$ cat src/rtl/ama_riscv_muldiv.sv
// RV32M multiply/divide unit for the EX stage: radix-2 shift-add multiply and restoring divide.
// Define MULDIV_FAST_MUL_EN to compute MUL* with one registered XLEN x XLEN product.
module ama_riscv_muldiv #(
  parameter int unsigned XLEN  = 32,
  parameter int unsigned TAG_W = 5
) (
  input  logic             clk,
  input  logic             rst_n,
  input  logic             req_valid,
  output logic             req_ready,
  input  logic [2:0]       req_op,
  input  logic [XLEN-1:0]  req_a,
  input  logic [XLEN-1:0]  req_b,
  input  logic [TAG_W-1:0] req_tag,
  input  logic             flush,
  output logic             resp_valid,
  input  logic             resp_ready,
  output logic [XLEN-1:0]  resp_result,
  output logic [TAG_W-1:0] resp_tag,
  output logic             busy
);
  localparam int unsigned CNT_W = $clog2(XLEN) + 1;
  localparam int unsigned AW    = 2 * XLEN;

  localparam logic [2:0] OP_MUL    = 3'b000;
  localparam logic [2:0] OP_MULH   = 3'b001;
  localparam logic [2:0] OP_MULHSU = 3'b010;
  localparam logic [2:0] OP_MULHU  = 3'b011;
  localparam logic [2:0] OP_DIV    = 3'b100;
  localparam logic [2:0] OP_DIVU   = 3'b101;
  localparam logic [2:0] OP_REMU   = 3'b111;
  localparam logic [XLEN-1:0] MIN_NEG = {1'b1, {(XLEN-1){1'b0}}};

  typedef enum logic [1:0] {S_IDLE = 2'd0, S_BUSY = 2'd1, S_DONE = 2'd2} state_t;

  state_t           state_q, state_d;
  logic [CNT_W-1:0] cnt_q, cnt_d;
  logic [2:0]       op_q, op_d;
  logic [XLEN-1:0]  dvs_q, dvs_d;   // multiplicand or divisor magnitude
  logic [AW-1:0]    acc_q, acc_d;   // {product hi, multiplier/product lo} or {remainder, quotient}
  logic             neg_q, neg_d;
  logic             spec_q, spec_d;
  logic [XLEN-1:0]  result_q, result_d;
  logic [TAG_W-1:0] tag_q, tag_d;

  logic             a_signed, b_signed, a_neg, b_neg, b_zero, ovf, special;
  logic [XLEN-1:0]  mag_a, mag_b, spec_res;
  logic [AW-1:0]    mul_step, div_step, step_acc, prod_s;
  logic [XLEN:0]    div_shift, div_diff;
  logic [XLEN-1:0]  quo_s, rem_s, fin;
`ifndef MULDIV_FAST_MUL_EN
  logic [XLEN:0]    mul_sum;
`endif

  // Request decode: operand magnitudes, result sign and the no-iteration divide cases
  always_comb begin
    a_signed = (req_op != OP_MULHU) && (req_op != OP_DIVU) && (req_op != OP_REMU);
    b_signed = a_signed && (req_op != OP_MULHSU);
    a_neg    = a_signed & req_a[XLEN-1];
    b_neg    = b_signed & req_b[XLEN-1];
    mag_a    = a_neg ? (~req_a + XLEN'(1)) : req_a;
    mag_b    = b_neg ? (~req_b + XLEN'(1)) : req_b;
    b_zero   = (req_b == '0);
    ovf      = (req_a == MIN_NEG) && (req_b == '1);
    special  = req_op[2] && (b_zero || (ovf && !req_op[0]));
    if (b_zero) spec_res = req_op[1] ? req_a : '1;
    else        spec_res = req_op[1] ? '0 : MIN_NEG;
  end

  // One iteration of the datapath and the signed result it would produce
  always_comb begin
`ifdef MULDIV_FAST_MUL_EN
    mul_step = (cnt_q == CNT_W'(XLEN - 1)) ? acc_q : AW'(dvs_q) * AW'(acc_q[XLEN-1:0]);
`else
    mul_sum  = {1'b0, acc_q[AW-1:XLEN]} + (acc_q[0] ? {1'b0, dvs_q} : '0);
    mul_step = {mul_sum, acc_q[XLEN-1:1]};
`endif
    div_shift = {acc_q[AW-1:XLEN], acc_q[XLEN-1]};
    div_diff  = div_shift - {1'b0, dvs_q};
    div_step  = div_diff[XLEN] ? {div_shift[XLEN-1:0], acc_q[XLEN-2:0], 1'b0}
                               : {div_diff[XLEN-1:0], acc_q[XLEN-2:0], 1'b1};
    if (spec_q)        step_acc = acc_q;
    else if (op_q[2])  step_acc = div_step;
    else               step_acc = mul_step;
    prod_s = neg_q ? (~step_acc + AW'(1)) : step_acc;
    quo_s  = neg_q ? (~step_acc[XLEN-1:0] + XLEN'(1)) : step_acc[XLEN-1:0];
    rem_s  = neg_q ? (~step_acc[AW-1:XLEN] + XLEN'(1)) : step_acc[AW-1:XLEN];
    if (spec_q) fin = step_acc[XLEN-1:0];
    else begin
      case (op_q)
        OP_MUL:                       fin = prod_s[XLEN-1:0];
        OP_MULH, OP_MULHSU, OP_MULHU: fin = prod_s[AW-1:XLEN];
        OP_DIV, OP_DIVU:              fin = quo_s;
        default:                      fin = rem_s;
      endcase
    end
  end

  // Next-state and register updates
  always_comb begin
    state_d  = state_q;
    cnt_d    = cnt_q;
    op_d     = op_q;
    dvs_d    = dvs_q;
    acc_d    = acc_q;
    neg_d    = neg_q;
    spec_d   = spec_q;
    result_d = result_q;
    tag_d    = tag_q;
    case (state_q)
      S_IDLE: begin
        if (req_valid && !flush) begin
          state_d = S_BUSY;
          op_d    = req_op;
          tag_d   = req_tag;
          spec_d  = special;
          neg_d   = (req_op[2] && req_op[1]) ? a_neg : (a_neg ^ b_neg);
          dvs_d   = req_op[2] ? mag_b : mag_a;
          if (special) begin
            acc_d = {{XLEN{1'b0}}, spec_res};
            cnt_d = CNT_W'(XLEN - 1);
          end else begin
            acc_d = {{XLEN{1'b0}}, (req_op[2] ? mag_a : mag_b)};
`ifdef MULDIV_FAST_MUL_EN
            cnt_d = req_op[2] ? '0 : CNT_W'(XLEN - 2);
`else
            cnt_d = '0;
`endif
          end
        end
      end
      S_BUSY: begin
        if (flush) state_d = S_IDLE;
        else begin
          acc_d = step_acc;
          cnt_d = cnt_q + CNT_W'(1);
          if (cnt_q == CNT_W'(XLEN - 1)) begin
            state_d  = S_DONE;
            result_d = fin;
          end
        end
      end
      S_DONE: begin
        if (flush || resp_ready) state_d = S_IDLE;
      end
      default: state_d = S_IDLE;
    endcase
  end

  always_ff @(posedge clk or negedge rst_n) begin
    if (!rst_n) begin
      state_q  <= S_IDLE;
      cnt_q    <= '0;
      op_q     <= '0;
      dvs_q    <= '0;
      acc_q    <= '0;
      neg_q    <= 1'b0;
      spec_q   <= 1'b0;
      result_q <= '0;
      tag_q    <= '0;
    end else begin
      state_q  <= state_d;
      cnt_q    <= cnt_d;
      op_q     <= op_d;
      dvs_q    <= dvs_d;
      acc_q    <= acc_d;
      neg_q    <= neg_d;
      spec_q   <= spec_d;
      result_q <= result_d;
      tag_q    <= tag_d;
    end
  end

  assign req_ready   = (state_q == S_IDLE);
  assign busy        = (state_q != S_IDLE);
  assign resp_valid  = (state_q == S_DONE);
  assign resp_result = result_q;
  assign resp_tag    = tag_q;

endmodule

$ cat config.mk
export PLATFORM = asap7
export DESIGN_NAME = ama_riscv_muldiv
export DESIGN_NICKNAME = d
export VERILOG_FILES = /design/src/rtl/ama_riscv_muldiv.sv
export SDC_FILE = /design/constraint.sdc
export NUM_CORES = 1
export LEC_CHECK = 0
export BUFFER_PORTS_ARGS = -buffer_cell BUFx2_ASAP7_75t_R
export CAP_MARGIN = 15
export CORE_AREA = 1 1 22.9 23.1
export CORNER = WC
export DETAILED_ROUTE_END_ITERATION = 6
export DIE_AREA = 0 0 23.9 24.1
export PLACE_DENSITY = 0.85
export SLEW_MARGIN = 30
export SYNTH_ARGS = -nofsm -noshare
export SYNTH_HDL_FRONTEND = slang
export SYNTH_SLANG_ARGS = --single-unit
$ cat constraint.sdc
# times in ps, capacitances in fF
create_clock -name clk -period 1510 [get_ports clk]
set_input_delay 453 -clock clk [delete_from_list [all_inputs] [get_ports clk]]
set_output_delay 453 -clock clk [all_outputs]
set_load 1 [all_outputs]
$ cat asap7_excerpts/config.mk
# From asap7/config.mk (excerpt)
# The design's config.mk overrides what is set with ?=.
export DONT_USE_CELLS          = *x1p*_ASAP7* *xp*_ASAP7*
export DONT_USE_CELLS          += SDF* ICG*
export IO_PLACER_H             ?= M4
export IO_PLACER_V             ?= M5
export MIN_ROUTING_LAYER       ?= M2
export MIN_CLK_ROUTING_LAYER   ?= M4
export MAX_ROUTING_LAYER       ?= M7
$ cat asap7_excerpts/tech.lef
# From asap7/lef/asap7_tech_1x_201209.lef (excerpt)
LAYER M2
  TYPE ROUTING ;
  DIRECTION HORIZONTAL ;
  WIDTH 0.018 ;
  PITCH 0.045 0.036 ;
END M2
LAYER M3
  TYPE ROUTING ;
  DIRECTION VERTICAL ;
  PITCH 0.036 ;
  WIDTH 0.018 ;
END M3
LAYER M4
  TYPE ROUTING ;
  DIRECTION HORIZONTAL ;
  PITCH 0.048 ;
  WIDTH 0.024 ;
END M4
LAYER M5
  TYPE ROUTING ;
  DIRECTION VERTICAL ;
  PITCH 0.048 ;
  WIDTH 0.024 ;
END M5
LAYER M6
  TYPE ROUTING ;
  DIRECTION HORIZONTAL ;
  PITCH 0.064 ;
  WIDTH 0.032 ;
END M6
LAYER M7
  TYPE ROUTING ;
  DIRECTION VERTICAL ;
  PITCH 0.064 ;
  WIDTH 0.032 ;
  TYPE ROUTING ;
  DIRECTION VERTICAL ;
END M7
# From asap7/lef/asap7sc7p5t_28_R_1x_220121a.lef (excerpt)
SITE asap7sc7p5t
  CLASS CORE ;
  SIZE 0.054 BY 0.270 ;
END asap7sc7p5t
$ cat asap7_excerpts/setRC.tcl
# From asap7/setRC.tcl (excerpt)
# Resistance in kohm and capacitance in fF, per um of wire. Final timing uses extracted values instead.
set_layer_rc -layer M2 -resistance 4.62311E-02 -capacitance 1.84542E-01
set_layer_rc -layer M3 -resistance 3.63251E-02 -capacitance 1.53955E-01
set_layer_rc -layer M4 -resistance 2.03083E-02 -capacitance 1.89434E-01
set_layer_rc -layer M5 -resistance 1.93005E-02 -capacitance 1.71593E-01
set_layer_rc -layer M6 -resistance 1.18619E-02 -capacitance 1.76146E-01
set_layer_rc -layer M7 -resistance 1.25311E-02 -capacitance 1.47030E-01
set_wire_rc -signal -resistance 3.23151E-02 -capacitance 1.73323E-01
set_wire_rc -clock -resistance 5.13971E-02 -capacitance 1.44549E-01
$ cat asap7_excerpts/cells.lib
/* Parts of the Liberty data used for synthesis and timing (excerpt, values as in the source). It
   holds, for a selection of cell families, the type with the most total area after synthesis of the
   first run. Some cells of the worst setup path after synthesis of the first run are included. Some
   of that path's arcs have their delay table, in full. Of an arc's conditions, only those that set
   its delay on the path are kept. Further tables are examples, with their first few index points
   only. Units and nominal conditions, the same in each file, are given once. Other cells,
   attributes and tables are omitted. */
/* asap7/lib/NLDM/asap7sc7p5t_AO_RVT_SS_nldm_211120.lib.gz */
library (asap7sc7p5t_AO_RVT_SS_nldm_211120) {
  delay_model : table_lookup;
  capacitive_load_unit (1,ff);
  leakage_power_unit : "1pW";
  time_unit : "1ps";
  voltage_unit : "1V";
  nom_temperature : 100;
  nom_voltage : 0.63;
  operating_conditions (PVT_0P63V_100C) {
    process : 1;
    temperature : 100;
    voltage : 0.63;
  }
  cell (AO21x1_ASAP7_75t_R) {
    area : 0.08748;
    leakage_power () {
      value : 1595.57;
    }
    pin (Y) {
      direction : output;
      function : "(A1 * A2) + (B)";
    }
    pin (A1) {
      direction : input;
      capacitance : 0.514506;
      rise_capacitance : 0.514506;
      fall_capacitance : 0.50706;
    }
    pin (A2) {
      direction : input;
      capacitance : 0.528252;
      rise_capacitance : 0.528014;
      fall_capacitance : 0.528252;
    }
    pin (B) {
      direction : input;
      capacitance : 0.529141;
      rise_capacitance : 0.525341;
      fall_capacitance : 0.529141;
    }
  }
}
/* asap7/lib/NLDM/asap7sc7p5t_INVBUF_RVT_SS_nldm_220122.lib.gz */
library (asap7sc7p5t_INVBUF_RVT_SS_nldm_211120) {
  lu_table_template (delay_template_7x7_x1) {
    variable_1 : input_net_transition;
    variable_2 : total_output_net_capacitance;
  }
  cell (BUFx2_ASAP7_75t_R) {
    area : 0.0729;
    leakage_power () {
      value : 1885.9;
    }
    pin (Y) {
      direction : output;
      function : "A";
    }
    pin (A) {
      direction : input;
      capacitance : 0.5065;
      rise_capacitance : 0.5065;
      fall_capacitance : 0.506375;
    }
  }
  cell (BUFx3_ASAP7_75t_R) {
    area : 0.08748;
    pin (Y) {
      direction : output;
      function : "A";
      timing () {
        related_pin : "A";
        timing_sense : positive_unate;
        timing_type : combinational;
        cell_fall (delay_template_7x7_x1) {
          index_1 ("5, 10, 20, 40, 80, 160, 320");
          index_2 ("1.44, 2.88, 5.76, 11.52, 23.04, 46.08, 92.16");
          values ( \
            "24.8193, 28.1881, 33.8516, 43.8214, 62.7618, 100.097, 174.548", \
            "26.432, 29.8185, 35.4588, 45.4512, 64.3912, 101.754, 176.216", \
            "30.0864, 33.4763, 39.1304, 49.1311, 68.0859, 105.434, 179.877", \
            "37.0392, 40.4033, 46.0787, 56.0753, 74.8951, 112.239, 186.67", \
            "47.6339, 51.3206, 57.2445, 67.4644, 86.3942, 123.388, 197.774", \
            "61.529, 65.5229, 72.0153, 82.5057, 101.724, 138.992, 212.794", \
            "79.2514, 83.8899, 91.0093, 102.165, 121.673, 158.937, 233.361" \
          );
        }
      }
    }
    pin (A) {
      direction : input;
      capacitance : 0.587707;
      rise_capacitance : 0.587656;
      fall_capacitance : 0.587707;
    }
  }
}
/* asap7/lib/NLDM/asap7sc7p5t_OA_RVT_SS_nldm_211120.lib.gz */
library (asap7sc7p5t_OA_RVT_SS_nldm_211120) {
  lu_table_template (delay_template_7x7_x1) {
    variable_1 : input_net_transition;
    variable_2 : total_output_net_capacitance;
  }
  cell (OAI21x1_ASAP7_75t_R) {
    area : 0.11664;
    pin (Y) {
      direction : output;
      function : "(!A1 * !A2) + (!B)";
      timing () {
        related_pin : "B";
        timing_sense : negative_unate;
        timing_type : combinational;
        when : "(!A1 * A2)";
        cell_fall (delay_template_7x7_x1) {
          index_1 ("5, 10, 20, 40, 80, 160, 320");
          index_2 ("0.72, 1.44, 2.88, 5.76, 11.52, 23.04, 46.08");
          values ( \
            "11.4153, 14.6976, 21.1678, 33.7366, 58.9104, 109.034, 209.31", \
            "12.956, 16.2643, 22.6897, 35.372, 60.4675, 110.628, 210.918", \
            "16.2831, 19.6217, 26.0018, 38.6751, 63.8983, 114.026, 214.193", \
            "21.2404, 25.5968, 32.918, 45.6785, 70.674, 120.624, 220.797", \
            "27.8851, 33.9448, 43.7124, 59.3138, 84.8061, 134.846, 234.697", \
            "37.1255, 45.199, 58.4517, 79.5789, 112.051, 162.29, 262.003", \
            "50.0386, 60.8046, 78.3693, 106.97, 150.131, 216.462, 319.775" \
          );
        }
      }
    }
    pin (A1) {
      direction : input;
      capacitance : 1.02824;
      rise_capacitance : 1.02824;
      fall_capacitance : 1.01848;
    }
    pin (A2) {
      direction : input;
      capacitance : 0.874367;
      rise_capacitance : 0.874367;
      fall_capacitance : 0.872499;
    }
    pin (B) {
      direction : input;
      capacitance : 1.16756;
      rise_capacitance : 1.16664;
      fall_capacitance : 1.16756;
    }
  }
}
/* asap7/lib/NLDM/asap7sc7p5t_SEQ_RVT_SS_nldm_220123.lib */
library (asap7sc7p5t_SEQ_RVT_SS_nldm_220123) {
  power_lut_template (passive_power_template_7x1) {
    variable_1 : input_transition_time;
  }
  cell (DFFASRHQNx1_ASAP7_75t_R) {
    area : 0.37908;
    leakage_power () {
      value : 4004.39;
    }
    pin (QN) {
      direction : output;
      function : "IQN";
    }
    pin (CLK) {
      direction : input;
      capacitance : 0.433982;
      rise_capacitance : 0.433982;
      fall_capacitance : 0.433396;
      internal_power () {
        when : "(!D * !RESETN * !SETN * !QN)";
        rise_power (passive_power_template_7x1) {
          index_1 ("5, 10");
          values ( \
            "0.212268, 0.210696" \
          );
        }
      }
    }
    pin (D) {
      direction : input;
      capacitance : 0.527811;
      rise_capacitance : 0.527811;
      fall_capacitance : 0.521693;
    }
    pin (RESETN) {
      direction : input;
      capacitance : 0.704025;
      rise_capacitance : 0.704025;
      fall_capacitance : 0.701066;
    }
    pin (SETN) {
      direction : input;
      capacitance : 1.02641;
      rise_capacitance : 1.02641;
      fall_capacitance : 1.0259;
    }
    ff (IQN,IQNN) {
      clear : "!SETN";
      clocked_on : "CLK";
      next_state : "!D";
      preset : "!RESETN";
    }
  }
}
/* asap7/lib/NLDM/asap7sc7p5t_SIMPLE_RVT_SS_nldm_211120.lib.gz */
library (asap7sc7p5t_SIMPLE_RVT_SS_nldm_211120) {
  lu_table_template (delay_template_7x7_x1) {
    variable_1 : input_net_transition;
    variable_2 : total_output_net_capacitance;
  }
  power_lut_template (power_template_7x7_x1) {
    variable_1 : input_transition_time;
    variable_2 : total_output_net_capacitance;
  }
  cell (OR3x1_ASAP7_75t_R) {
    area : 0.08748;
    pin (Y) {
      direction : output;
      function : "(A) + (B) + (C)";
      timing () {
        related_pin : "C";
        timing_sense : positive_unate;
        timing_type : combinational;
        cell_fall (delay_template_7x7_x1) {
          index_1 ("5, 10, 20, 40, 80, 160, 320");
          index_2 ("0.72, 1.44, 2.88, 5.76, 11.52, 23.04, 46.08");
          values ( \
            "43.1336, 48.6578, 57.6897, 73.1781, 101.795, 157.706, 269.092", \
            "44.2832, 49.8127, 58.8612, 74.3498, 102.966, 158.86, 270.26", \
            "46.2898, 51.8108, 60.8392, 76.32, 104.954, 160.882, 272.265", \
            "49.9615, 55.4759, 64.4735, 79.9924, 108.598, 164.506, 275.89", \
            "55.8616, 61.5917, 70.8082, 86.4769, 115.17, 171.063, 282.463", \
            "63.9555, 70.0792, 79.7669, 95.8531, 124.937, 181.136, 292.48", \
            "75.9836, 82.5547, 92.858, 109.67, 139.301, 195.703, 307.468" \
          );
        }
      }
    }
    pin (A) {
      direction : input;
      capacitance : 0.549179;
      rise_capacitance : 0.549179;
      fall_capacitance : 0.548439;
    }
    pin (B) {
      direction : input;
      capacitance : 0.510903;
      rise_capacitance : 0.504309;
      fall_capacitance : 0.510903;
    }
    pin (C) {
      direction : input;
      capacitance : 0.511424;
      rise_capacitance : 0.50249;
      fall_capacitance : 0.511424;
    }
  }
  cell (XNOR2x2_ASAP7_75t_R) {
    area : 0.16038;
    leakage_power () {
      value : 3279.96;
    }
    pin (Y) {
      direction : output;
      function : "(A * B) + (!A * !B)";
      internal_power () {
        related_pin : "B";
        when : "!A";
        rise_power (power_template_7x7_x1) {
          index_1 ("5, 10");
          index_2 ("1.44, 2.88, 5.76");
          values ( \
            "0.379542, 0.384957, 0.390199", \
            "0.376069, 0.38137, 0.386632" \
          );
        }
      }
    }
    pin (A) {
      direction : input;
      capacitance : 0.902191;
      rise_capacitance : 0.901377;
      fall_capacitance : 0.902191;
    }
    pin (B) {
      direction : input;
      capacitance : 0.858791;
      rise_capacitance : 0.858791;
      fall_capacitance : 0.773648;
    }
  }
}
The excerpt's cells in the synthesized netlist of the first run
{"cell": "DFFASRHQNx1", "n": 146, "area_um2": 55.346}
{"cell": "XNOR2x2", "n": 202, "area_um2": 32.397}
{"cell": "AO21x1", "n": 227, "area_um2": 19.858}
{"cell": "BUFx2", "n": 214, "area_um2": 15.601}
{"cell": "OR3x1", "n": 94, "area_um2": 8.223}
{"cell": "OAI21x1", "n": 59, "area_um2": 6.882}
{"cell": "BUFx3", "n": 2, "area_um2": 0.175}
{"cell": "types not in the excerpt (35)", "n": 1551, "area_um2": 158.601}
{"cell": "total", "n": 2495, "area_um2": 297.082}

Worst setup path after synthesis of the first run, arc by arc
OpenSTA, ideal clock, no wires.
{"block": "synth_launch", "path_type": "input-to-reg", "port_arrival_ps": 453.0}
{"cell": "OR5x1", "arc": "E to Y", "edges": "fall to fall", "input_slew_ps": 0.0, "fanout": 4, "output_load_fF": 2.03, "cell_delay_ps": 81.1, "t_out_ps": 534.1}
{"cell": "OR5x1", "arc": "E to Y", "edges": "fall to fall", "input_slew_ps": 40.2, "fanout": 4, "output_load_fF": 2.42, "cell_delay_ps": 91.5, "t_out_ps": 625.6}
{"cell": "OR5x1", "arc": "E to Y", "edges": "fall to fall", "input_slew_ps": 44.2, "fanout": 4, "output_load_fF": 2.02, "cell_delay_ps": 88.9, "t_out_ps": 714.5}
{"cell": "OR4x1", "arc": "D to Y", "edges": "fall to fall", "input_slew_ps": 40.1, "fanout": 3, "output_load_fF": 1.95, "cell_delay_ps": 72.8, "t_out_ps": 787.3}
{"cell": "OR3x1", "arc": "C to Y", "edges": "fall to fall", "input_slew_ps": 35.1, "fanout": 3, "output_load_fF": 1.95, "cell_delay_ps": 57.7, "t_out_ps": 845.0}
{"cell": "OR3x1", "arc": "C to Y", "edges": "fall to fall", "input_slew_ps": 31.0, "fanout": 3, "output_load_fF": 1.95, "cell_delay_ps": 57.0, "t_out_ps": 902.0}
{"cell": "OR3x1", "arc": "C to Y", "edges": "fall to fall", "input_slew_ps": 31.0, "fanout": 4, "output_load_fF": 1.96, "cell_delay_ps": 57.1, "t_out_ps": 959.1}
{"cell": "OR5x1", "arc": "E to Y", "edges": "fall to fall", "input_slew_ps": 31.1, "fanout": 2, "output_load_fF": 0.92, "cell_delay_ps": 77.4, "t_out_ps": 1036.6}
{"cell": "OR2x2", "arc": "B to Y", "edges": "fall to fall", "input_slew_ps": 28.5, "fanout": 5, "output_load_fF": 2.84, "cell_delay_ps": 46.5, "t_out_ps": 1083.1}
{"cell": "OR3x1", "arc": "B to Y", "edges": "fall to fall", "input_slew_ps": 24.7, "fanout": 2, "output_load_fF": 0.97, "cell_delay_ps": 48.5, "t_out_ps": 1131.6}
{"cell": "OA22x2", "arc": "B1 to Y", "edges": "fall to fall", "input_slew_ps": 21.4, "fanout": 1, "output_load_fF": 0.59, "cell_delay_ps": 40.4, "t_out_ps": 1172.0}
{"cell": "BUFx3", "arc": "A to Y", "edges": "fall to fall", "input_slew_ps": 14.6, "fanout": 7, "output_load_fF": 5.43, "cell_delay_ps": 36.5, "t_out_ps": 1208.4}
{"cell": "AND2x2", "arc": "B to Y", "edges": "fall to fall", "input_slew_ps": 25.4, "fanout": 6, "output_load_fF": 3.59, "cell_delay_ps": 42.3, "t_out_ps": 1250.7}
{"cell": "BUFx4f", "arc": "A to Y", "edges": "fall to fall", "input_slew_ps": 25.8, "fanout": 10, "output_load_fF": 8.12, "cell_delay_ps": 41.2, "t_out_ps": 1292.0}
{"cell": "BUFx3", "arc": "A to Y", "edges": "fall to fall", "input_slew_ps": 27.4, "fanout": 10, "output_load_fF": 8.85, "cell_delay_ps": 47.1, "t_out_ps": 1339.0}
{"cell": "NAND2x1", "arc": "B to Y", "edges": "fall to rise", "input_slew_ps": 36.4, "fanout": 1, "output_load_fF": 0.48, "cell_delay_ps": 20.1, "t_out_ps": 1359.2}
{"cell": "AO221x1", "arc": "B1 to Y", "edges": "rise to rise", "input_slew_ps": 20.9, "fanout": 1, "output_load_fF": 1.17, "cell_delay_ps": 42.0, "t_out_ps": 1401.1}
{"cell": "OAI21x1", "arc": "B to Y", "edges": "rise to fall", "input_slew_ps": 27.9, "fanout": 1, "output_load_fF": 0.52, "cell_delay_ps": 17.2, "t_out_ps": 1418.3}
{"block": "synth_path_end", "arrival_ps": 1418.3, "t_required_ps": 1495.9, "setup_slack_ps": 77.6}

==> results of run 1 <==
==> kinds of logic (layout without fill, tap and decap cells) <==
group | after synthesis | after routing | share of synthesized area, %
and+or+nand+nor | 806 | 806 | 24.62
buffers and inverters | 403 | 385 | 8.088
other | 1 | 146 | 0.01472
AOI/OAI and AO/OA | 853 | 853 | 33.49
DFF | 146 | 146 | 18.63
adders and majority gates | 34 | 34 | 1.551
xor gates and xnor gates | 252 | 252 | 13.60
==> registers in the layout, indices dropped and copies added (netlist names) <==
signal	cells
acc_q	64
cnt_q	6
dvs_q	32
neg_q	1
op_q	3
resp_result	32
resp_tag	5
spec_q	1
state_q	2
==> path summary, 6_finish.rpt <==
| path | cells past startpoint | endpoint | from |
|---|---|---|---|
| hold / removal | 1 | resp_result[4] | resp_result[4] |
| max in group asynchronous | 2 | state_q[1] | rst_n |
| hold reg to reg | 1 | resp_result[4] | resp_result[4] |
| setup / recovery | 17 | acc_q[23] | req_a[3] |
| setup reg to reg | 19 | resp_result[27] | dvs_q[0] |
| min in group asynchronous | 1 | acc_q[52] | rst_n |
==> cells in the mapped netlist, types with 14 or more instances <==
library cell,n,area (um^2)
AND3x1,104,9.098
AO221x1,58,8.456
AND2x2,166,14.52
DFFASRHQNx1,146,55.35
OR2x2,68,5.949
AND4x1,27,2.756
OAI21x1,59,6.882
OR4x1,42,4.287
MAJx2,32,4.199
AOI21x1,58,6.765
OAI22x1,24,3.499
AO22x1,18,2.362
XNOR2x2,202,32.40
AO21x1,227,19.86
XOR2x2,50,8.019
OR5x1,26,3.033
AO32x1,31,3.616
NAND2x1,151,13.21
OA211x2,132,15.40
AOI211x1,14,2.449
OR3x1,94,8.223
BUFx2,214,15.60
OA21x2,150,15.31
AOI22x1,22,3.208
INVx1,186,8.136
NOR2x1,110,9.623
==> through the flow <==
| stage | setup WS, ps | cells | utilization (%) | total power, W |
|---|---|---|---|---|
| finish | 137.0 | 2784 | 65.71 | 0.001138 |
| global route | 122.9 | 2784 | 65.71 | 0.001162 |
| CTS | 146.1 | 2778 | 65.41 | 0.001114 |
| detailed placement | 30.12 | 2746 | 63.87 | 0.0009998 |
| global placement | 46.70 | 2732 | 63.45 | 0.0009857 |
| floorplan | 77.56 | 2640 | - | 0.0008959 |
==> where the power goes <==
group          internal (W)  switching [W]
sequential         0.000129      0.0000739
combinational      0.000415       0.000404
clock             0.0000676      0.0000450
==> layout make-up <==
| cell class | instances | area [um^2] |
|---|---|---|
| clock buffers | 20 | 5.759 |
| clock inverters | 12 | 1.618 |
| fillers | 2411 | 164.0 |
| inverters | 186 | 8.194 |
| multi-input cells | 1945 | 217.7 |
| flip-flops and latches | 146 | 55.35 |
| well taps | 162 | 4.724 |
| tie cells | 146 | 6.386 |
| repair buffers | 167 | 14.61 |
==> worst reg2reg max path, delay by kind of cell (launching register included) <==
| kind | cells | stage delay (ps) |
|---|---|---|
| AOI/OAI and AO/OA | 9 | 456 |
| and+or+nand+nor | 5 | 322 |
| adders and majority gates | 3 | 148 |
| DFF | 1 | 132 |
| buffers and inverters | 2 | 129 |
==> layer usage <==
| metal | track usage, % | share of wire (%) | up-vias |
|---|---|---|---|
| M3 | 33.14 | 47 | 2751 |
| M2 | 39.79 | 30 | 13650 |
| M1 | - | - | 9003 |
| M5 | 4.244 | 3.5 | 25 |
| M6 | 0 | 0.29 | 0 |
| M4 | 6.941 | 19 | 267 |
| M7 | 0 | 0 | - |
==> key figures, run 1 <==
Run status
  • Status: completed

GRT
  • Global route total overflow: 0
  • Vias in the first global route: 21,910
  • First-pass GRT wire length: 12,440 um
  • Largest net degree at the start of global routing: 80
  • Total GRT Usage: 17.10%

Yosys
  • Mapped Cells: 2,495
  • Mapped Avg Cell Area: between 0.1 and 0.15 um^2
  • Synthesized flop and latch total: about 150
  • Post-synthesis async set-or-reset flop share: 100.0%
  • Main synth FF type: DFFASRHQNx1
  • Cell Area, Synth: 297.1 um^2
  • Sequential-to-total area share from yosys stat: roughly a fifth
  • Post-synth cell types: 42
  • Ys Warns: 1

Timing
  • # setup viols final: 0
  • Actual transition at the worst max-transition pin: about 220 ps
  • RSZ-0062 raised after global routing: false
  • Final period util: 90.92%
  • Setup TNS: 0 ps
  • Worst hold margin: 83.34 ps
  • Peak Freq: 728.4 MHz
  • Tmin final: between 1000 and 1500 ps
  • Final Max Tran Viols: 0
  • Fin. Hold Viols: 0
  • Clk_skew: 12.09 ps
  • Max_slew headroom: 32.56%

Finish
  • Post-route cell area: 314.3 um^2
  • # diodes: 0
  • Nets: 2,688
  • Syn-to-layout area delta: 5.796%
  • Share of layout cells above drive strength 1: 40.08%
  • Most frequent cells in the layout: 227 x AO21x1, 202 x XNOR2x2, 184 x INVx1
  • Most common cell after layout, fill and taps aside: AO21x1

Route
  • Wire length on M2: 2534 um
  • Vias per inst: 9.231
  • DR vias: 25,700
  • Drt wl/cell: 3.021 um
  • Antenna viol nets, final: 0
  • DR pass1 iterations: 4
  • Residual DRC count: 0
  • M4 WL: 1580 um
  • M3 wire len: 3978 um
  • DR iter-0 viols: 918
  • DRT Wirelength: ~8400 um

Setup path
  • Worst path slowest cell: OR5x1
  • FF-to-FF setup slack: slightly below 300 ps
  • Startpoint types: input port
  • CP Class: in2reg
  • WP data arrival: 1469 ps
  • CP endpoint kind: flip-flop
  • Worst Path Buf+Inv: 2
  • Worst Path Max Fanout: 19
  • CP max stage delay: 90 ps
  • CP top delay family: simple AND/OR/NAND/NOR gates
  • Required time worst endpoint: 1606 ps
  • CP cell instances: BUFx2 > OR5x1 > OR5x1 > OR5x1 > OR4x1 > OR3x1 > OR3x1 > OR3x1 > OR5x1 > OR2x2 > OR3x1 > OA22x2 > AND2x2 > BUFx2 > NAND2x1 > AO221x1 > OAI21x1

Clocking
  • CTS root buffer: BUFx8
  • Worst-path clk slew: around 20 ps
  • Clock Path Buffers: 2
  • CTS tree: done
  • Buffer count from post-CTS setup fixing: 0
  • CTS Hold Bufs: 0
  • Num CTS Buffers: 17
  • Number of H-tree levels: 4
  • Clock Latency Late Sink: 121 ps
  • Sink Count: 146
  • PostCTS Resize Cnt: 0

Flow run
  • Max Cap Viol: 0

Die
  • Initial core utilization: between 60 and 70%
  • Die W: 23.90 um
  • Die Ht: 24.10 um
  • Die Area: approximately 580 um^2
  • Site Rows: 81
  • Core area: around 480 um^2
  • Boundary Pins: 117

Min path
  • HP Class: reg2reg

Pwr
  • PwrDens: 3620 nW/um^2
  • Maximum VDD drop: 1970 uV
  • Lkg Pwr: 3524 nW

Place
  • Dpl hpwl: 6577 um
  • Port-buffer cells: 116
  • GP Congestion: 0.6625
  • Area post-placement: 305.5 um^2
(Power assumes the default switching activity.)
==> run 2, diff against run 1 <==
--- a/config.mk
+++ b/config.mk
@@ -9,9 +9,10 @@
 export CAP_MARGIN = 15
 export CORE_AREA = 1 1 22.9 23.1
 export CORNER = WC
+export CTS_CLUSTER_SIZE = 25
 export DETAILED_ROUTE_END_ITERATION = 6
 export DIE_AREA = 0 0 23.9 24.1
-export PLACE_DENSITY = 0.85
+export PLACE_DENSITY = 0.92
 export SLEW_MARGIN = 30
 export SYNTH_ARGS = -nofsm -noshare
 export SYNTH_HDL_FRONTEND = slang
==> run 2 against run 1 <==
  * Critical path depth stayed put
  * First-iteration DRC count is 1.6% lower
  * Power is 0.48% higher
  * Combinational power hardly changed
  * Register-to-register slack worse by 34 ps
  * Die area stayed put
  * Utilization is 0.10 points higher
  * Clock power is 7% higher
  * Critical path type unchanged
==> key figures, run 2 (synthesized netlist as in run 1, its figures left out) <==
Timing
  • Setup TNS: 0 ps
  • Max_slew headroom: between 20% and 30%
  • Fin. Hold Viols: 0
  • Tmin final: 1401 ps
  • RSZ-0062 raised after global routing: false
  • # setup viols final: 0
  • Final Max Tran Viols: 0
  • Peak Freq: 713.9 MHz
  • Final period util: 92.77%
  • Actual transition at the worst max-transition pin: 229.1 ps
  • Clk_skew: between 10 and 15 ps

Setup path
  • Required time worst endpoint: 1607 ps
  • RR Endpoint: resp_result[26]
  • CP endpoint kind: flip-flop
  • CP Class: in2reg
  • FF-to-FF setup slack: 257 ps
  • Worst path slowest cell: OR5x1
  • Worst Path Max Fanout: 15
  • WP data arrival: around 1500 ps
  • CP max stage delay: 91 ps
  • Worst Reg-to-Reg Cells: 19
  • FF-to-FF Start: dvs_q[0]
  • Startpoint types: input port
  • CP cell instances: BUFx2 > OR5x1 > OR5x1 > OR5x1 > OR4x1 > OR3x1 > OR3x1 > OR3x1 > OR5x1 > OR2x2 > OR3x1 > OA22x2 > AND2x2 > BUFx2 > NAND2x1 > AO221x1 > OAI21x1
  • Crit path launch: req_a[3]

Route
  • DR iter-0 viols: 903
  • M4 WL: 1604 um
  • Vias per inst: roughly 9.3
  • Antenna viol nets, final: 0
  • DR pass1 iterations: 4
  • Residual DRC count: 0
  • DRT Wirelength: 8400 um
  • DR vias: 25,900
  • Wire length on M2: ~2300 um
  • M3 wire len: 4086 um
  • Drt wl/cell: around 3 um

GRT
  • Vias in the first global route: 22,270
  • Total GRT Usage: 16.86%
  • First-pass GRT wire length: 12,340 um
  • Largest net degree at the start of global routing: 80
  • Global route total overflow: 0

Clocking
  • CTS Hold Bufs: 0
  • Clock Latency Late Sink: 122 ps
  • CTS root buffer: BUFx8
  • Number of H-tree levels: 4
  • PostCTS Resize Cnt: 0
  • CTS tree: done
  • Sink Count: 146
  • Num CTS Buffers: 17
  • Clock Path Buffers: 2
  • Buffer count from post-CTS setup fixing: 0
  • Worst-path clk slew: 20 ps

Finish
  • Final-layout fill cell count: a little over 2,000
  • Max reg flops: 64
  • Most frequent cells in the layout: 227 x AO21x1, 202 x XNOR2x2, 184 x INVx1
  • Syn-to-layout area delta: 5.963%
  • # diodes: 0
  • Register area: ~55 um^2
  • Top reg by flops: acc_q
  • Area of the multi-input gates: approximately 220 um^2
  • Nets: 2,688
  • Share of layout cells above drive strength 1: 40.08%
  • Fin util: 65.82%
  • Most common cell after layout, fill and taps aside: AO21x1

Pwr
  • PwrDens: 3632 nW/um^2
  • Maximum VDD drop: 2648 uV
  • Lkg Pwr: 3528 nW

Min path
  • HP Class: reg2reg
  • Min-delay src: resp_result[4]
  • Hold depth: 1
  • Hold path endpoint: resp_result[4]

Place
  • Dpl hpwl: 6424 um
  • GP Congestion: 0.6691
  • Port-buffer cells: between 100 and 150

Die
  • Initial core utilization: between 60% and 70%
  • Die Area: 576.0 um^2
  • Site Rows: 81
  • Die Ht: around 24 um
  • Die W: 23.90 um
  • Core area: 478.3 um^2
  • Boundary Pins: 117

Flow run
  • Max Cap Viol: 0

Run status
  • Status: completed
==> run 2: cell types whose count changed in the layout (fill, tap and decap cells not counted), sizes merged <==
| cell | change |
|---|---|
| INV | -1 |
| CKINVDC | -2 |
| BUF | +3 |
==> run 2: worst max-delay path: cells and delay by family <==
| family | cells | cell delay, ps |
|---|---|---|
| compound gates | 3 | 122 |
| buf+inv | 2 | 107 |
| simple gates | 12 | 809 |
==> run 2: area by class of cell <==
| type | count | area share, % |
|---|---|---|
| Timing Repair Buffer | 167 | 4.752 |
| Multi-Input combinational cell | 1945 | 69.14 |
| Clock buffer | 23 | 2.075 |
| Tie cell | 146 | 2.029 |
| Tap cell | 162 | 1.501 |
| Sequential cell | 146 | 17.58 |
| Clock inverter | 9 | 0.3149 |
| Inverter | 186 | 2.603 |
==> run 2: stage by stage <==
stage / total power [W] / setup slack [ps] / cells / hold WS [ps] / cell area (um^2)
after detailed placement: 0.0009956 / 11.99 / 2741 / 84.25 / 304.7
after floorplan: 0.0008959 / 77.56 / 2640 / 79.04 / 303.4
after global placement: 0.0009782 / 35.57 / 2730 / 83.93 / 303.4
after global routing: 0.001168 / 99.43 / 2784 / 87.50 / 314.8
after CTS: 0.001118 / 126.2 / 2773 / 84.13 / 312.3
final: 0.001143 / 109.2 / 2784 / 84.51 / 314.8
==> run 2: worst max-delay path by stage <==
stage / endpoint / slack, ps / depth (start not counted)
final: acc_q[20] / 109 / 17
after global routing: acc_q[20] / 99 / 17
after CTS: acc_q[18] / 126 / 17
after detailed placement: acc_q[18] / 12 / 17
after global placement: acc_q[23] / 36 / 17
after floorplan: acc_q[18] / 78 / 18
==> run 2: power by group <==
part | total, W | switching [W] | internal, W
sequential | 0.000203 | 0.0000739 | 0.000129
clock | 0.000121 | 0.0000451 | 0.0000756
combinational | 0.000819 | 0.000400 | 0.000417
total | 0.00114 | 0.000519 | 0.000621
==> run 2: layer usage <==
layer / track usage (%) / vias up / share of wire [%]
M3: 33.78 / 3050 / 49
M2: 37.82 / 13500 / 28
M4: 6.256 / 335 / 19
M7: 0 / - / 0
M1: - / 9003 / -
M5: 4.824 / 16 / 4.3
M6: 0 / 0 / 0.12
==> run 3, diff against run 2 <==
--- a/config.mk
+++ b/config.mk
@@ -13,6 +13,7 @@
 export DETAILED_ROUTE_END_ITERATION = 6
 export DIE_AREA = 0 0 23.9 24.1
 export PLACE_DENSITY = 0.92
+export RECOVER_POWER = 50
 export SLEW_MARGIN = 30
 export SYNTH_ARGS = -nofsm -noshare
 export SYNTH_HDL_FRONTEND = slang
==> run 3 against run 2 <==
  * Flip-flop and latch count is the same
  * Via count grew 0.66%
  * Combinational power is essentially flat
  * Final cell count is the same
  * Highest routed layer unchanged
  * Power is essentially flat
==> key figures, run 3 (synthesized netlist as in run 1, its figures left out) <==
Pwr
  • Maximum VDD drop: 2645 uV
  • Lkg Pwr: approximately 3500 nW
  • Sw frac: 45.43%
  • PwrDens: 3644 nW/um^2
  • Int Power: between 0.0006 and 0.0007 W
  • Power Total: 0.001143 W
  • Clk pwr share: 10.6%
  • Sequential Power Share: 17.8%
  • Comb pwr share: a little under three quarters
  • Sw power: ~0.00052 W

Route
  • DR vias: 26,070
  • DRT Wirelength: 8409 um
  • DR pass1 iterations: 5
  • Vias per inst: 9.365
  • Antenna viol nets, final: 0
  • Residual DRC count: 0
  • Drt wl/cell: 3.020 um
  • DR iter-0 viols: 855

Setup path
  • Worst Path Max Fanout: 15
  • CP Class: in2reg
  • Required time worst endpoint: 1606 ps
  • Worst Reg-to-Reg Cells: 19
  • Startpoint types: input port
  • CP endpoint kind: flip-flop
  • WP data arrival: 1497 ps

Die
  • Die Area: around 580 um^2
  • Boundary Pins: 117
  • Initial core utilization: 62.11%
  • Die W: ~24 um
  • Site Rows: 81
  • Core area: 478.3 um^2
  • Die Ht: 24.10 um

Timing
  • Actual transition at the worst max-transition pin: 280.6 ps
  • Worst hold margin: 84.47 ps
  • Final Max Tran Viols: 0
  • # setup viols final: 0
  • Setup WS post-layout: between 100 and 150 ps
  • Peak Freq: 713.7 MHz
  • Setup TNS: 0 ps
  • Final period util: 92.79%
  • Tmin final: 1401 ps
  • RSZ-0062 raised after global routing: false
  • Fin. Hold Viols: 0
  • Clk_skew: 9.703 ps
  • Max_slew headroom: 12.32%

Place
  • Area post-placement: 304.7 um^2
  • Port-buffer cells: roughly 120
  • GP Congestion: 0.6691
  • Dpl hpwl: 6424 um
  • DP Worst Slack: 11.99 ps

Clocking
  • CTS Hold Bufs: 0
  • Clock Path Buffers: 2
  • CTS root buffer: BUFx8
  • PostCTS Resize Cnt: 0
  • Worst-path clk slew: 20 ps
  • Num CTS Buffers: 17
  • Number of H-tree levels: 4
  • Sink Count: roughly 150
  • Clock Latency Late Sink: ~120 ps
  • Buffer count from post-CTS setup fixing: 0
  • CTS tree: done

Finish
  • Post-route cell area: 313.7 um^2
  • Nets: 2,688
  • # diodes: 0
  • Max reg flops: 64
  • Final-layout fill cell count: 2,079
  • Syn-to-layout area delta: 5.595%
  • Most frequent cells in the layout: 227 x AO21x1, 202 x XNOR2x2, 184 x INVx1
  • Top reg by flops: acc_q
  • Most common cell after layout, fill and taps aside: AO21x1
  • Share of layout cells above drive strength 1: 40.08%

GRT
  • Largest net degree at the start of global routing: 80
  • Total GRT Usage: between 10% and 20%
  • Vias in the first global route: 22,270
  • Global route total overflow: 0
  • First-pass GRT wire length: 12,340 um

Run status
  • Status: completed

Min path
  • HP Class: reg2reg
  • Hold depth: 1

Flow run
  • Max Cap Viol: 0
run 3: through the flow:
step / util (%) / std cells
final: 65.59 / 2784
after global routing: 65.59 / 2784
after CTS: 65.29 / 2773
after detailed placement: 63.71 / 2741
after global placement: 63.43 / 2730
after floorplan: - / 2640
run 3: cell type report:
type	count	area [um^2]	share of cell area [%]
timing repair buffer	167	13.87	4.420
tap	162	4.724	1.506
clock buffer	23	6.532	2.082
tie	146	6.386	2.036
sequential	146	55.35	17.64
multi-input combinational	1945	217.7	69.39
inverter	186	8.194	2.612
clock inverter	9	0.9914	0.3160
run 3: path summary, 6_finish.rpt:
path | start | end | slack (ps)
worst max-delay path | req_a[3] | acc_q[20] | 109
worst min-delay path | resp_result[4] | resp_result[4] | 84
worst max register to register | dvs_q[0] | resp_result[26] | 256
worst min register to register | resp_result[4] | resp_result[4] | 84
max in group asynchronous | rst_n | resp_result[0] | 659
min in group asynchronous | rst_n | dvs_q[7] | 379
run 3: critical path, cell delays in order:
cell and delay (ps):
BUFx2 31, OR5x1 89, OR5x1 84, OR5x1 91, OR4x1 81, OR3x1 62, OR3x1 60, OR3x1 62
OR5x1 80, OR2x2 48, OR3x1 52, OA22x2 56, AND2x2 71, BUFx2 77, NAND2x1 29, AO221x1 46
OAI21x1 19
run 3: per-layer routing:
layer	routed length (um)	global-route usage, %
M7	0	0
M6	7	0
M5	348	4.824
M4	1612	6.256
M3	4116	33.78
M2	2325	37.82
run 3: power groups by stage:
| stage | registers [W] | clock network [W] | logic [W] |
|---|---|---|---|
| after floorplan | 0.000155 | 0 | 0.000741 |
| after global placement | 0.000201 | 0 | 0.000778 |
| after detailed placement | 0.000202 | 0 | 0.000794 |
| after CTS | 0.000200 | 0.000121 | 0.000798 |
| after global routing | 0.000206 | 0.000124 | 0.000838 |
| final | 0.000203 | 0.000121 | 0.000819 |
